--- config.mk ---
export PLATFORM = asap7
export DESIGN_NAME = param_alu
export DESIGN_NICKNAME = d
export VERILOG_FILES = /design/src/rtl/param_alu_pkg.sv /design/src/rtl/param_alu_mult.sv /design/src/rtl/param_alu.sv
export SDC_FILE = /design/constraint.sdc
export NUM_CORES = 1
export LEC_CHECK = 0
export BUFFER_PORTS_ARGS = -buffer_cell BUFx4_ASAP7_75t_R
export CORE_MARGIN = 1
export CORE_UTILIZATION = 55
export CORNER = TC
export CTS_BUF_LIST = BUFx4_ASAP7_75t_R BUFx8_ASAP7_75t_R BUFx16f_ASAP7_75t_R
export CTS_CLUSTER_DIAMETER = 25
export DETAILED_ROUTE_END_ITERATION = 12
export PLACE_DENSITY = 0.76
export SYNTH_ARGS = -nofsm -noshare
export SYNTH_HDL_FRONTEND = slang
export SYNTH_SLANG_ARGS = --single-unit
export TNS_END_PERCENT = 30
--- constraint.sdc ---
# times in ps, capacitances in fF
create_clock -name clk -period 1748 [get_ports clk]
set_input_delay 174.8 -clock clk [delete_from_list [all_inputs] [get_ports clk]]
set_output_delay 174.8 -clock clk [all_outputs]
set_load 2 [all_outputs]
--- src/rtl/param_alu_pkg.sv ---
// Shared definitions for param_alu: op encodings, FSM states, legal parameter ranges.
package param_alu_pkg;

  localparam int unsigned WIDTH_MIN    = 4;
  localparam int unsigned WIDTH_MAX    = 32;
  localparam int unsigned MULT_LAT_MIN = 2;
  localparam int unsigned MULT_LAT_MAX = 8;

  typedef enum logic [2:0] {
    OP_NOP = 3'b000,
    OP_ADD = 3'b001,
    OP_AND = 3'b010,
    OP_XOR = 3'b011,
    OP_MUL = 3'b100,
    OP_DIV = 3'b101,
    OP_SUB = 3'b110,
    OP_ILL = 3'b111
  } op_e;

  typedef enum logic [1:0] {
    IDLE    = 2'd0,
    MUL_RUN = 2'd1,
    DIV_RUN = 2'd2
  } state_e;

endpackage

--- src/rtl/param_alu_mult.sv ---
// Pipelined unsigned multiplier with an in-band valid bit.
// Holds the first MULT_LAT-1 stages; the parent's result register is the
// final stage, so a product reaches the ALU outputs MULT_LAT cycles after
// in_valid is sampled.
module param_alu_mult
  import param_alu_pkg::*;
#(
  parameter int unsigned WIDTH    = 8,
  parameter int unsigned MULT_LAT = 3
) (
  input  logic                 clk,
  input  logic                 reset,
  input  logic                 in_valid,
  input  logic [WIDTH-1:0]     a,
  input  logic [WIDTH-1:0]     b,
  output logic                 out_valid,
  output logic [2*WIDTH-1:0]   out_prod
);

  localparam int unsigned STAGES = MULT_LAT - 1;

  logic [STAGES-1:0]  vld_q;
  logic [2*WIDTH-1:0] prod_q [STAGES];
  logic [2*WIDTH-1:0] prod_in;

  assign prod_in = {{WIDTH{1'b0}}, a} * {{WIDTH{1'b0}}, b};

  // Shift product and valid bit down the pipeline; reset drops in-flight work
  always_ff @(posedge clk) begin
    if (reset) begin
      vld_q <= '0;
      for (int unsigned i = 0; i < STAGES; i++) prod_q[i] <= '0;
    end else begin
      vld_q[0]  <= in_valid;
      prod_q[0] <= prod_in;
      for (int unsigned i = 1; i < STAGES; i++) begin
        vld_q[i]  <= vld_q[i-1];
        prod_q[i] <= prod_q[i-1];
      end
    end
  end

  assign out_valid = vld_q[STAGES-1];
  assign out_prod  = prod_q[STAGES-1];

endmodule

--- src/rtl/param_alu.sv ---
// Parameterised ALU: single-cycle ADD/AND/XOR/SUB, pipelined MUL and an
// optional iterative restoring divider enabled by macro PARAM_ALU_DIV_EN.
// Without the macro, op 101 behaves as the illegal op.
module param_alu
  import param_alu_pkg::*;
#(
  parameter int unsigned WIDTH    = 8,
  parameter int unsigned MULT_LAT = 3
) (
  input  logic                 clk,
  input  logic                 reset,
  input  logic                 start,
  input  logic [2:0]           op,
  input  logic [WIDTH-1:0]     A,
  input  logic [WIDTH-1:0]     B,
  output logic                 busy,
  output logic                 done,
  output logic [2*WIDTH-1:0]   result,
  output logic                 carry,
  output logic                 err
);

  if (WIDTH < WIDTH_MIN || WIDTH > WIDTH_MAX ||
      MULT_LAT < MULT_LAT_MIN || MULT_LAT > MULT_LAT_MAX) begin : g_cfg_check
    $error("param_alu: WIDTH or MULT_LAT outside legal range");
  end

  op_e    op_in;
  state_e state_q, state_d;
  logic   accept;
  logic   mul_start;
  logic   mul_vld;
  logic [2*WIDTH-1:0] mul_prod;

  assign op_in     = op_e'(op);
  assign accept    = start && (state_q == IDLE);
  assign mul_start = accept && (op_in == OP_MUL);
  assign busy      = (state_q != IDLE);

  param_alu_mult #(
    .WIDTH    (WIDTH),
    .MULT_LAT (MULT_LAT)
  ) u_mult (
    .clk       (clk),
    .reset     (reset),
    .in_valid  (mul_start),
    .a         (A),
    .b         (B),
    .out_valid (mul_vld),
    .out_prod  (mul_prod)
  );

  // Single-cycle op results and whether the op completes at latency 1
  logic [WIDTH:0]     sum, diff;
  logic [2*WIDTH-1:0] fast_res;
  logic               fast_carry, fast_err, fast_op;

  always_comb begin
    sum        = {1'b0, A} + {1'b0, B};
    diff       = {1'b0, A} - {1'b0, B};
    fast_res   = '0;
    fast_carry = 1'b0;
    fast_err   = 1'b0;
    fast_op    = 1'b0;
    case (op_in)
      OP_ADD: begin
        fast_op             = 1'b1;
        fast_res[WIDTH-1:0] = sum[WIDTH-1:0];
        fast_carry          = sum[WIDTH];
      end
      OP_AND: begin
        fast_op             = 1'b1;
        fast_res[WIDTH-1:0] = A & B;
      end
      OP_XOR: begin
        fast_op             = 1'b1;
        fast_res[WIDTH-1:0] = A ^ B;
      end
      OP_SUB: begin
        fast_op             = 1'b1;
        fast_res[WIDTH-1:0] = diff[WIDTH-1:0];
        fast_carry          = diff[WIDTH];
      end
`ifndef PARAM_ALU_DIV_EN
      OP_DIV: begin
        fast_op  = 1'b1;
        fast_err = 1'b1;
      end
`endif
      OP_ILL: begin
        fast_op  = 1'b1;
        fast_err = 1'b1;
      end
      default: ;
    endcase
  end

`ifdef PARAM_ALU_DIV_EN
  localparam int unsigned CNT_W = $clog2(WIDTH);

  logic [WIDTH-1:0] div_rem_q, div_quo_q, div_dvs_q;
  logic [CNT_W-1:0] div_cnt_q;
  logic [WIDTH:0]   div_sh, div_try;
  logic [WIDTH-1:0] div_rem_d, div_quo_d;
  logic             div_last;

  // One restoring step: shift in next dividend bit, subtract if it fits
  always_comb begin
    div_sh  = {div_rem_q, div_quo_q[WIDTH-1]};
    div_try = div_sh - {1'b0, div_dvs_q};
    if (!div_try[WIDTH]) begin
      div_rem_d = div_try[WIDTH-1:0];
      div_quo_d = {div_quo_q[WIDTH-2:0], 1'b1};
    end else begin
      div_rem_d = div_sh[WIDTH-1:0];
      div_quo_d = {div_quo_q[WIDTH-2:0], 1'b0};
    end
    div_last = (state_q == DIV_RUN) && (div_cnt_q == CNT_W'(WIDTH - 1));
  end

  // Divider working registers: load on accept, iterate while running
  always_ff @(posedge clk) begin
    if (reset) begin
      div_rem_q <= '0;
      div_quo_q <= '0;
      div_dvs_q <= '0;
      div_cnt_q <= '0;
    end else if (accept && (op_in == OP_DIV)) begin
      div_rem_q <= '0;
      div_quo_q <= A;
      div_dvs_q <= B;
      div_cnt_q <= '0;
    end else if (state_q == DIV_RUN) begin
      div_rem_q <= div_rem_d;
      div_quo_q <= div_quo_d;
      div_cnt_q <= div_cnt_q + CNT_W'(1);
    end
  end
`endif

  // State register
  always_ff @(posedge clk) begin
    if (reset) state_q <= IDLE;
    else       state_q <= state_d;
  end

  // Next-state: leave a run state on the same edge that raises done
  always_comb begin
    state_d = state_q;
    case (state_q)
      IDLE: begin
        if (mul_start) state_d = MUL_RUN;
`ifdef PARAM_ALU_DIV_EN
        else if (accept && (op_in == OP_DIV)) state_d = DIV_RUN;
`endif
      end
      MUL_RUN: if (mul_vld) state_d = IDLE;
`ifdef PARAM_ALU_DIV_EN
      DIV_RUN: if (div_last) state_d = IDLE;
`endif
      default: state_d = IDLE;
    endcase
  end

  // Output registers: hold until the next completion of any kind
  always_ff @(posedge clk) begin
    if (reset) begin
      done   <= 1'b0;
      result <= '0;
      carry  <= 1'b0;
      err    <= 1'b0;
    end else begin
      done <= 1'b0;
      if (accept && fast_op) begin
        done   <= 1'b1;
        result <= fast_res;
        carry  <= fast_carry;
        err    <= fast_err;
      end
      if ((state_q == MUL_RUN) && mul_vld) begin
        done   <= 1'b1;
        result <= mul_prod;
        carry  <= 1'b0;
        err    <= 1'b0;
      end
`ifdef PARAM_ALU_DIV_EN
      if (div_last) begin
        done   <= 1'b1;
        result <= {div_rem_d, div_quo_d};
        carry  <= 1'b0;
        err    <= (div_dvs_q == '0);
      end
`endif
    end
  end

endmodule

Yosys cells after proc, flatten, opt, wreduce, memory -nomap -nowiden
Memories as Yosys holds them, arrays and structs flattened.
Index checks and enable logic that the tools add are counted.
- add/sub/neg operators: 2
- multiply operators: 1
- div/mod/pow operators: 0
- order comparisons: 0
- equality and inequality tests: 10
- shift-type cells: 0
- muxes and demuxes: 16
- bitwise operators: 4
- reduce and logical (&&, ||, !) cells: 11
- operator list (kind ; count):
    two-way mux 16 bit ; 4
    case mux 8 bit (4 select lines) ; 1
    multiplier 8 x 8 -> 16 bit ; 1
    == test 3 bit, second input constant ; 4
    adder 8 x 8 -> 9 bit ; 1
    subtractor 8 x 8 -> 9 bit ; 1
    AND 8 bit ; 1
    XOR 8 bit ; 1
    two-way mux 1 bit ; 7
    == test 3 x 2 -> 1 bit, second input constant ; 2
    OR reduction 6 bit ; 1
    logical AND 1 bit ; 4
    two-way mux 2 bit ; 2
    != test 2 x 1 -> 1 bit, second input constant ; 2
    case mux 2 bit (2 select lines) ; 1
    nonzero test 2 bit ; 2
    OR reduction 2 bit ; 2
    == test 3 x 1 -> 1 bit, second input constant ; 1
    == test 2 x 1 -> 1 bit, second input constant ; 1
    zero test 2 bit ; 1
    bitwise OR 1 bit ; 2
    case mux 1 bit (2 select lines) ; 1
    AND reduction 2 bit ; 1
- flip-flop bits (word level): 23
- latch bits: 0
- bits in writable memories: 32
- memory bits (read-only): 0
- output and inout port bits: 20
- word-level logic and storage cells: 51
- memories kept: 1
- memory list (memory ; words ; bits a word ; rd ports ; clocked after memory_dff ; write ports ; line ; source):
    u_mult.prod_q ; 2 ; 16 ; 2 ; 0 ; 2 ; param_alu_mult.sv:23 ; logic [2*WIDTH-1:0] prod_q [STAGES];

Depth between registers and ports, before layout
Gate-level depths: netlist of the first run.
- depth in word-level cells: 6
- gate-level depth with buffers: 19
- depth with buffers taken out: 18

Hierarchy
A second synthesis of the first run with hierarchy kept.
- cell total of the unflattened synthesis: 630
- area total of the unflattened synthesis: 74.387 um^2
- modules (own cells, without submodules) (module ; times used ; cells an instance ; area each (um^2) ; seq. area each (um^2)):
    param_alu_mult ; 1 ; 381 ; 45.577 ; 9.914
    param_alu ; 1 ; 249 ; 28.810 ; 5.832

Worst setup path after synthesis of the first run
No wires, ideal clock.
- path kind: input port to flip-flop
- from: input A[3]
- to: memory u_mult.prod_q[0][14] (netlist bit)
- setup time: 5.1 ps
- data arrival time: 732.3 ps
- required time: 1742.9 ps
- path slack: 1010.6 ps
- stages on the path: 16
- path through: BUFx2 > AND2x2 > XNOR2x2 > XNOR2x2 > FAx1 > INVx1 > FAx1 > INVx1 > FAx1 > OA222x2 > OA21x2 > OR4x1 > AO21x1 > AO22x2 > XOR2x1 > AND2x4
- RTL lines (element ; line ; source):
    start: declaration ; param_alu.sv:14 ; input logic [WIDTH-1:0] A,
    end: declaration ; param_alu_mult.sv:23 ;

==> results of run 1 <==
## metal layers
metal  track usage [%]  share of wire, %  vias to the layer above
M7                   0                 0                        -
M6                   0                 0                        0
M5                2.03               3.0                        0
M4                1.56               8.0                       31
M3                16.0                50                      176
M2                19.1                39                     2219
M1                   -                 -                     1563
## cells by family after synthesis
kind of cell	count (synthesis)	synth area share, %
adder cells (fa/ha/maj)	63	17.2
AND/OR/NAND/NOR	170	22.7
buffers and inverters	118	9.43
XOR/XNOR	57	14.1
AO/OA/AOI/OAI	70	12.8
flip-flops	54	23.7
## power by group
group          internal (mW)  switching (mW)
sequential            0.0463         0.00210
clock                0.00761          0.0113
combinational         0.0469          0.0411
total                  0.101          0.0544
## how the worst min path moves through the flow
stage / to / depth (start not counted) / from
global route: u_mult.prod_q[0][27] / 1 / u_mult.prod_q[0][11]
detailed placement: u_mult.prod_q[0][27] / 1 / u_mult.prod_q[0][11]
finish: u_mult.prod_q[0][28] / 1 / u_mult.prod_q[0][12]
floorplan: u_mult.prod_q[0][16] / 1 / u_mult.prod_q[0][0]
CTS: u_mult.prod_q[0][27] / 1 / u_mult.prod_q[0][11]
global placement: u_mult.prod_q[0][29] / 1 / u_mult.prod_q[0][13]
## state kept, by name (all words and copies together) (netlist names)
signal,cells
state_q,1
carry,1
u_mult.vld_q,2
err,1
result,16
u_mult.prod_q,32
done,1
## per-stage QoR
step                      worst slack, ps  cell area [sq um]
after global routing                 1014               71.3
after detailed placement              966               70.4
after floorplan                      1011               66.3
after global placement                972               70.4
after CTS                            1032               71.3
final                                1034               71.3
## placed cells by master (no fill, tap or decap), types with 18 or more instances in the layout
cell      instances
FAx1             43
OA21x2           21
AND2x2           75
INVx1            86
XNOR2x2          24
BUFx4            46
NOR2x1           46
MAJx2            20
XOR2x2           18
DFFHQNx1         54
## worst reg2reg max path, stage by stage (launching register included)
cell and delay [ps]:
DFFHQNx1 72, AND2x2 33, OA21x2 51, OAI21x1 21, AO21x1 25, AO21x1 22
OA211x2 35, OA21x2 24
## area by class of cell
type	count	share of cell area, %
clock buffers	6	0.962
multi-input cells	360	62.2
inverters	87	5.38
flip-flops and latches	54	22.1
well taps	80	3.27
clock inverters	2	0.205
repair buffers	41	5.87
==> results_dict.tcl, run 1 <==
set metrics [dict create \
    status "finished clean" \
    drt-initial-drc-count 73 \
    numCtsBuffers 5 \
    diodes 0 \
    async_flop_share_pct 0 \
    fillers 629 \
    cp-end-kind "flop" \
    crit_buf_inv 3 \
    grt_pass1_vias 3836 \
    p_total_uw 155 \
    drive_gt1_share_pct 43.5 \
    gr-total-overflow 0 \
    yosysWarnings 1 \
    cp_cell_sequence "BUFx4, AND2x2, XNOR2x2, XNOR2x2, FAx1, INVx1, FAx1, INVx1, FAx1, OA222x2, OA21x2, OR4x1, AO21x1, AO22x2, XOR2x1, AND2x4" \
    regArea_sq_um 15.7 \
    numPortBuffers 41 \
    start_kind "input pin" \
    finalCritPeriodShare_pct 40.9 \
    syn_to_final_growth_pct 7.43 \
    cts_resized 0 \
    m2Wirelength_um 406 \
    io_pins 42 \
    synth-seq-cells 54 \
    synth.distinct_cells 41 \
    reg2reg_depth 7 \
    finalHoldWorstSlack_ps 45.7 \
    hold_viol 0 \
    syn_inst 532 \
    start_util_pct 56.3 \
    crit_top_cell "FAx1" \
    tns_ps 0 \
    powerDensity_nw_per_um2 2180 \
    max-cap-violations 0 \
    worst-path-stages 16 \
    wirelength_mm 1.04 \
    fin_nets 614 \
    cts_tree "done" \
    setup-violations-final 0 \
    required_ps 1804 \
    core-area_sq_um 118 \
    cts-root-buf "BUFx4" \
    grt_pass1_wl_mm 1.77 \
    h-tree-depth 2 \
    finClkSkew_ps 3.34 \
    crit_path_max_fanout 12 \
    viasPerCell 6.33 \
    hold_class "reg2reg" \
    critPathMaxStageDelay_ps 111 \
    rsz0062_at_grt "false" \
    grt.total_usage_pct 7.93 \
    synth_top_area_share_pct 23.7 \
    utilization_pct 60.5 \
    place_congestion 0.545 \
    drv_slew 0 \
    syn-num-nets 597 \
    vdd_drop_max_mv 1.23 \
    die-area_sq_um 169 \
    ys_seq_area_share_pct 23.7 \
    slew_headroom_pct 49.2 \
    die_height_um 13.0 \
    num_vias 3989 \
    instances_no_fill 630 \
    clock_sinks 54 \
    synth_flop_cell "DFFHQNx1" \
    rows 40 \
    rrSetupSlack_ps 1463 \
    wl_m3_um 522 \
    yosys-top-cells-area "DFFHQNx1 (24%), FAx1 (13%), AND2x2 (9.9%)" \
    remaining_drc_errors 0 \
    reg2reg_to "result[7]" \
    crit_arrival_ps 770 \
    synth.avg_cell_area_sq_um 0.125 \
    multi_input_area_sq_um 44.3 \
    m4_length_um 83 \
    die_x_um 13.0 \
    first_pass_iters 6 \
    path_clk_slew_ps 28 \
    clk_latency_ps 59 \
    p_leak_nw 56.2 \
    clockBufferDepth 2 \
    cp-startpoint "A[3]" \
    yosys.area.top_type "DFFHQNx1" \
    fmaxAchievable_mhz 1400 \
    grt_max_degree 33 \
    cts_setup_buffers 0 \
    synth.most_common_cell "INVx1" \
    timing.final.crit_period_ps 714 \
    dp_cells 622 \
    crit_type "in2reg" \
    cp_slowest_cell "FAx1" \
    cts_hold_buf 0 \
    netlist_area_sq_um 66.3 \
    endpoint "u_mult.prod_q[0][14]" \
    tightest_slew_ps 163 \
    wl_per_cell_um 1.66 \
    r2r-start "state_q[0]" \
    yosys-top-cells-count "INVx1 (86), AND2x2 (75), DFFHQNx1 (54)" \
    post-dp-hpwl_um 841 \
    antenna_left 0 \
    cp_top_family "adder cells" \
]
Note: power is estimated with default switching activity, not from simulation.
==> run 2, diff against run 1 <==
PLACE_DENSITY = 0.79   (was 0.76)
clock period = 647 ps   (was 1748 ps; I/O delays follow)
==> run 2 against run 1 <==
Cell count is 2.7% higher; clock power grew to 2.8 times the previous value; sequential cell count did not move; die area stayed put; clock skew is 2.0 ps higher; non-clock buffer count increased by 17; clock-buffer cell count fell by 1; wire length increased by 6.9%; setup slack got worse by 990 ps; via count is 4.5% higher; core utilization is 1.3 points higher; register-to-register slack worse by 1100 ps; critical path type unchanged; critical endpoint unchanged.
==> results_dict.tcl, run 2 (synthesis gave the netlist of run 1 again) <==
set metrics [dict create \
    cts_resized 0 \
    grt_max_degree 33 \
    numPortBuffers 41 \
    required_ps 708 \
    layout_commonest_cell "INVx1" \
    reg2reg_depth 7 \
    core-area_sq_um 118 \
    post-dp-hpwl_um 940 \
    regMostFlops "u_mult.prod_q" \
    clock_sinks 54 \
    drt-initial-drc-count 69 \
    cts_hold_buf 0 \
    timing.final.crit_period_ps 598 \
    seq_power_share_pct 30.3 \
    vdd_drop_max_mv 3.08 \
    swShare_pct 36.2 \
    fin_nets 631 \
    largest_reg_flops 32 \
    crit_type "in2reg" \
    grt_pass1_wl_mm 1.91 \
    numCtsBuffers 5 \
    slew_headroom_pct 50.4 \
    path_clk_slew_ps 32 \
    rsz0062_at_grt "false" \
    r2r-start "state_q[0]" \
    power.switching_uw 156 \
    hold_class "in2reg" \
    num_vias 4169 \
    reg_top3 "u_mult.prod_q: 32 flops, result: 16 flops, u_mult.vld_q: 2 flops" \
    pwr-share-comb_pct 57.4 \
    viasPerCell 6.44 \
    tns_ps 0 \
    h-tree-depth 2 \
    wirelength_mm 1.12 \
    gr-total-overflow 0 \
    clockBufferDepth 2 \
    max-cap-violations 0 \
    fmaxAchievable_mhz 1670 \
    powerDensity_nw_per_um2 5930 \
    start_kind "input pin" \
    status "finished clean" \
    endpoint "u_mult.prod_q[0][14]" \
    first_pass_iters 3 \
    finClkSkew_ps 5.29 \
    place_congestion 0.570 \
    clock_power_share_pct 12.3 \
    wl_per_cell_um 1.72 \
    cts_setup_buffers 0 \
    syn_to_final_growth_pct 9.71 \
    clk_latency_ps 62 \
    hold_viol 0 \
    antenna_left 0 \
    remaining_drc_errors 0 \
    p_total_uw 432 \
    setup-violations-final 0 \
    tightest_slew_ps 159 \
    rows 40 \
    diodes 0 \
    grt_pass1_vias 4042 \
    p_int_uw 275 \
    cp-startpoint "B[4]" \
    start_util_pct 56.3 \
    p_leak_nw 58.0 \
    rrSetupSlack_ps 364 \
    mostFrequentLayoutCells "INVx1 (86), AND2x2 (75), DFFHQNx1 (54)" \
    die-area_sq_um 169 \
    finalCritPeriodShare_pct 92.5 \
    drive_gt1_share_pct 45.1 \
    grt.total_usage_pct 8.58 \
    cts-root-buf "BUFx4" \
    die_x_um 13.0 \
    drv_slew 0 \
    cts_tree "done" \
    crit_arrival_ps 659 \
    reg2reg_to "result[7]" \
    io_pins 42 \
    cp-end-kind "flop" \
    die_height_um 13.0 \
    crit_path_max_fanout 9 \
]
run 2: changes by cell type in the layout (fill, tap and decap cells not counted), sizes merged:
cell | previous run | this run
INV | 89 | 90
BUF | 47 | 63
run 2: per-layer routing:
| layer | track usage (%) | wire length, um | up-vias |
|---|---|---|---|
| M1 | - | - | 1598 |
| M2 | 19.8 | 399 | 2340 |
| M3 | 18.6 | 600 | 205 |
| M4 | 1.27 | 93 | 26 |
| M5 | 1.73 | 22 | 0 |
| M6 | 0 | 0 | 0 |
| M7 | 0 | 0 | - |
run 2: metrics by stage:
stage          utilization, %  std cells  hold WS, ps  area, sq um  worst slack [ps]
4_1_cts                  61.8        647         45.2         72.8              47.7
6_report                 61.8        647         46.0         72.8              48.6
2_1_floorplan               -        532         48.9         66.3              19.7
3_5_place_dp             61.1        639         49.2         71.9             -21.0
5_1_grt                  61.8        647         46.2         72.8              15.4
3_3_place_gp             61.1        639         49.0         71.9             -16.8
run 2: layout make-up:
class / instances / area [sq um]
timing repair buffer: 58 / 5.67
tap: 80 / 2.33
multi-input combinational: 360 / 44.3
sequential: 54 / 15.7
clock inverter: 3 / 0.350
clock buffer: 5 / 0.510
fill: 628 / 45.0
inverter: 87 / 3.83
run 2: power by group through the flow:
stage | logic (mW) | registers (mW) | clock network [mW]
finish | 0.248 | 0.131 | 0.0530
global route | 0.260 | 0.131 | 0.0561
CTS | 0.249 | 0.131 | 0.0535
detailed placement | 0.249 | 0.135 | 0
global placement | 0.246 | 0.135 | 0
floorplan | 0.219 | 0.135 | 0
run 2: how the worst min path moves through the flow:
stage | from | to | slack, ps | depth (start not counted)
3_5_place_dp | u_mult.prod_q[0][6] | u_mult.prod_q[0][22] | 49 | 1
5_1_grt | op[1] | u_mult.vld_q[0] | 46 | 3
6_report | op[1] | u_mult.vld_q[0] | 46 | 3
2_1_floorplan | u_mult.prod_q[0][0] | u_mult.prod_q[0][16] | 49 | 1
3_3_place_gp | u_mult.prod_q[0][2] | u_mult.prod_q[0][18] | 49 | 1
4_1_cts | op[1] | u_mult.vld_q[0] | 45 | 3
run 2: critical path: stages:
cell and delay, ps:
BUFx4 29, AND2x2 26, XNOR2x2 30, XNOR2x2 36, FAx1 39, INVx1 20, FAx1 47, INVx1 22
FAx1 112, OA222x2 63, OA21x2 20, OR4x1 46, AO21x1 29, AO22x2 29, XOR2x1 25, AND2x4 19
==> run 3, diff against run 2 <==
REMOVE_ABC_BUFFERS = 1   (was not set)
==> run 3 against run 2 <==
Sequential share of layout area down 0.086 points; largest cell class unchanged; combinational power is essentially flat; register-to-register slack barely moved; critical endpoint unchanged; setup slack improved by 4.5 ps; via count down 0.79%.
==> results_dict.tcl, run 3 (synthesis gave the netlist of run 1 again) <==
set metrics [dict create \
    die-area_sq_um 169 \
    diodes 0 \
    layout_commonest_cell "INVx1" \
    num_vias 4136 \
    numPortBuffers 41 \
    gr-total-overflow 0 \
    cts_tree "done" \
    rsz0062_at_grt "false" \
    grt_pass1_vias 4058 \
    clk_latency_ps 59 \
    numCtsBuffers 5 \
    core-area_sq_um 118 \
    cts_setup_buffers 0 \
    path_clk_slew_ps 29 \
    instances_no_fill 648 \
    first_pass_iters 3 \
    antenna_left 0 \
    cts-root-buf "BUFx4" \
    powerDensity_nw_per_um2 5970 \
    wirelength_mm 1.06 \
    drive_gt1_share_pct 45.2 \
    drt-initial-drc-count 121 \
    grt_pass1_wl_mm 1.84 \
    io_pins 42 \
    largest_reg_flops 32 \
    cts_resized 0 \
    place_ws_ps -14.0 \
    p_leak_nw 58.4 \
    remaining_drc_errors 0 \
    regMostFlops "u_mult.prod_q" \
    start_kind "input pin" \
    h-tree-depth 2 \
    cts_hold_buf 0 \
    viasPerCell 6.38 \
    crit_path_max_fanout 12 \
    clock_sinks 54 \
    vdd_drop_max_mv 2.97 \
    grt.total_usage_pct 8.30 \
    setup-violations-final 0 \
    reg_top3 "u_mult.prod_q: 32 flops, result: 16 flops, u_mult.vld_q: 2 flops" \
    crit_arrival_ps 650 \
    finClkSkew_ps 3.90 \
    required_ps 703 \
    grt_max_degree 33 \
    clockBufferDepth 2 \
    cp-end-kind "flop" \
    crit_type "in2reg" \
    drv_slew 0 \
    die_height_um 13.0 \
    utilization_pct 62.0 \
    hold_class "reg2reg" \
    place_congestion 0.571 \
    rows 40 \
    finalCritPeriodShare_pct 91.8 \
    status "finished clean" \
    die_x_um 13.0 \
    timing.final.crit_period_ps 594 \
    final.setup.worst_slack_ps 53.2 \
    mostFrequentLayoutCells "INVx1 (86), AND2x2 (75), DFFHQNx1 (54)" \
    fmaxAchievable_mhz 1680 \
    syn_to_final_growth_pct 10.2 \
    post-dp-hpwl_um 875 \
    wl_per_cell_um 1.63 \
    max-cap-violations 0 \
    dp_cells 640 \
    fillers 624 \
    start_util_pct 56.3 \
    slew_headroom_pct 48.4 \
    tightest_slew_ps 165 \
    fin_nets 632 \
    hold_viol 0 \
]
run 3: cell type report:
| type | count | area, sq um | area share (%) |
|---|---|---|---|
| well taps | 80 | 2.33 | 3.19 |
| flip-flops and latches | 54 | 15.7 | 21.5 |
| clock buffers | 7 | 1.01 | 1.38 |
| repair buffers | 59 | 5.76 | 7.88 |
| clock inverters | 1 | 0.0583 | 0.0798 |
| inverters | 87 | 3.83 | 5.25 |
| multi-input cells | 360 | 44.3 | 60.7 |
run 3: worst paths after layout:
| kind | startpoint | endpoint | slack, ps | depth (start not counted) |
|---|---|---|---|---|
| setup / recovery | A[2] | u_mult.prod_q[0][14] | 53 | 16 |
| hold / removal | u_mult.prod_q[0][13] | u_mult.prod_q[0][29] | 46 | 1 |
| setup reg to reg | state_q[0] | result[7] | 365 | 7 |
| hold reg to reg | u_mult.prod_q[0][13] | u_mult.prod_q[0][29] | 46 | 1 |
run 3: report_power, final:
group | total (mW) | leakage, nW | internal [mW] | switching (mW)
clock | 0.0604 | 1.40 | 0.0301 | 0.0303
sequential | 0.131 | 12.1 | 0.125 | 0.00572
combinational | 0.245 | 44.9 | 0.133 | 0.112
total | 0.436 | 58.4 | 0.288 | 0.148
run 3: layer usage:
layer / track usage [%] / wire [um]
M5: 2.10 / 23
M3: 16.7 / 530
M4: 1.77 / 103
M2: 19.9 / 399
M6: 0 / 0
M7: 0 / 0
run 3: worst max-delay path, stage by stage:
cell and delay (ps):
BUFx4 32, AND2x2 27, FAx1 39, INVx1 20, FAx1 42, INVx1 20
FAx1 42, INVx1 19, FAx1 110, OA222x2 62, OA21x2 20, OR4x1 46
AO21x1 29, AO22x2 29, XOR2x1 25, AND2x4 19
run 3: per-stage QoR:
| stage | hold slack (ps) | power, mW | setup TNS (ps) | instance area (sq um) |
|---|---|---|---|---|
| 4_1_cts | 45.5 | 0.439 | 0 | 73.1 |
| 2_1_floorplan | 47.7 | 0.346 | 0 | 63.9 |
| 5_1_grt | 46.3 | 0.453 | 0 | 73.1 |
| 3_5_place_dp | 49.2 | 0.382 | -15.9 | 72.0 |
| 3_3_place_gp | 48.9 | 0.379 | -6.02 | 72.0 |
| 6_report | 45.6 | 0.436 | 0 | 73.1 |
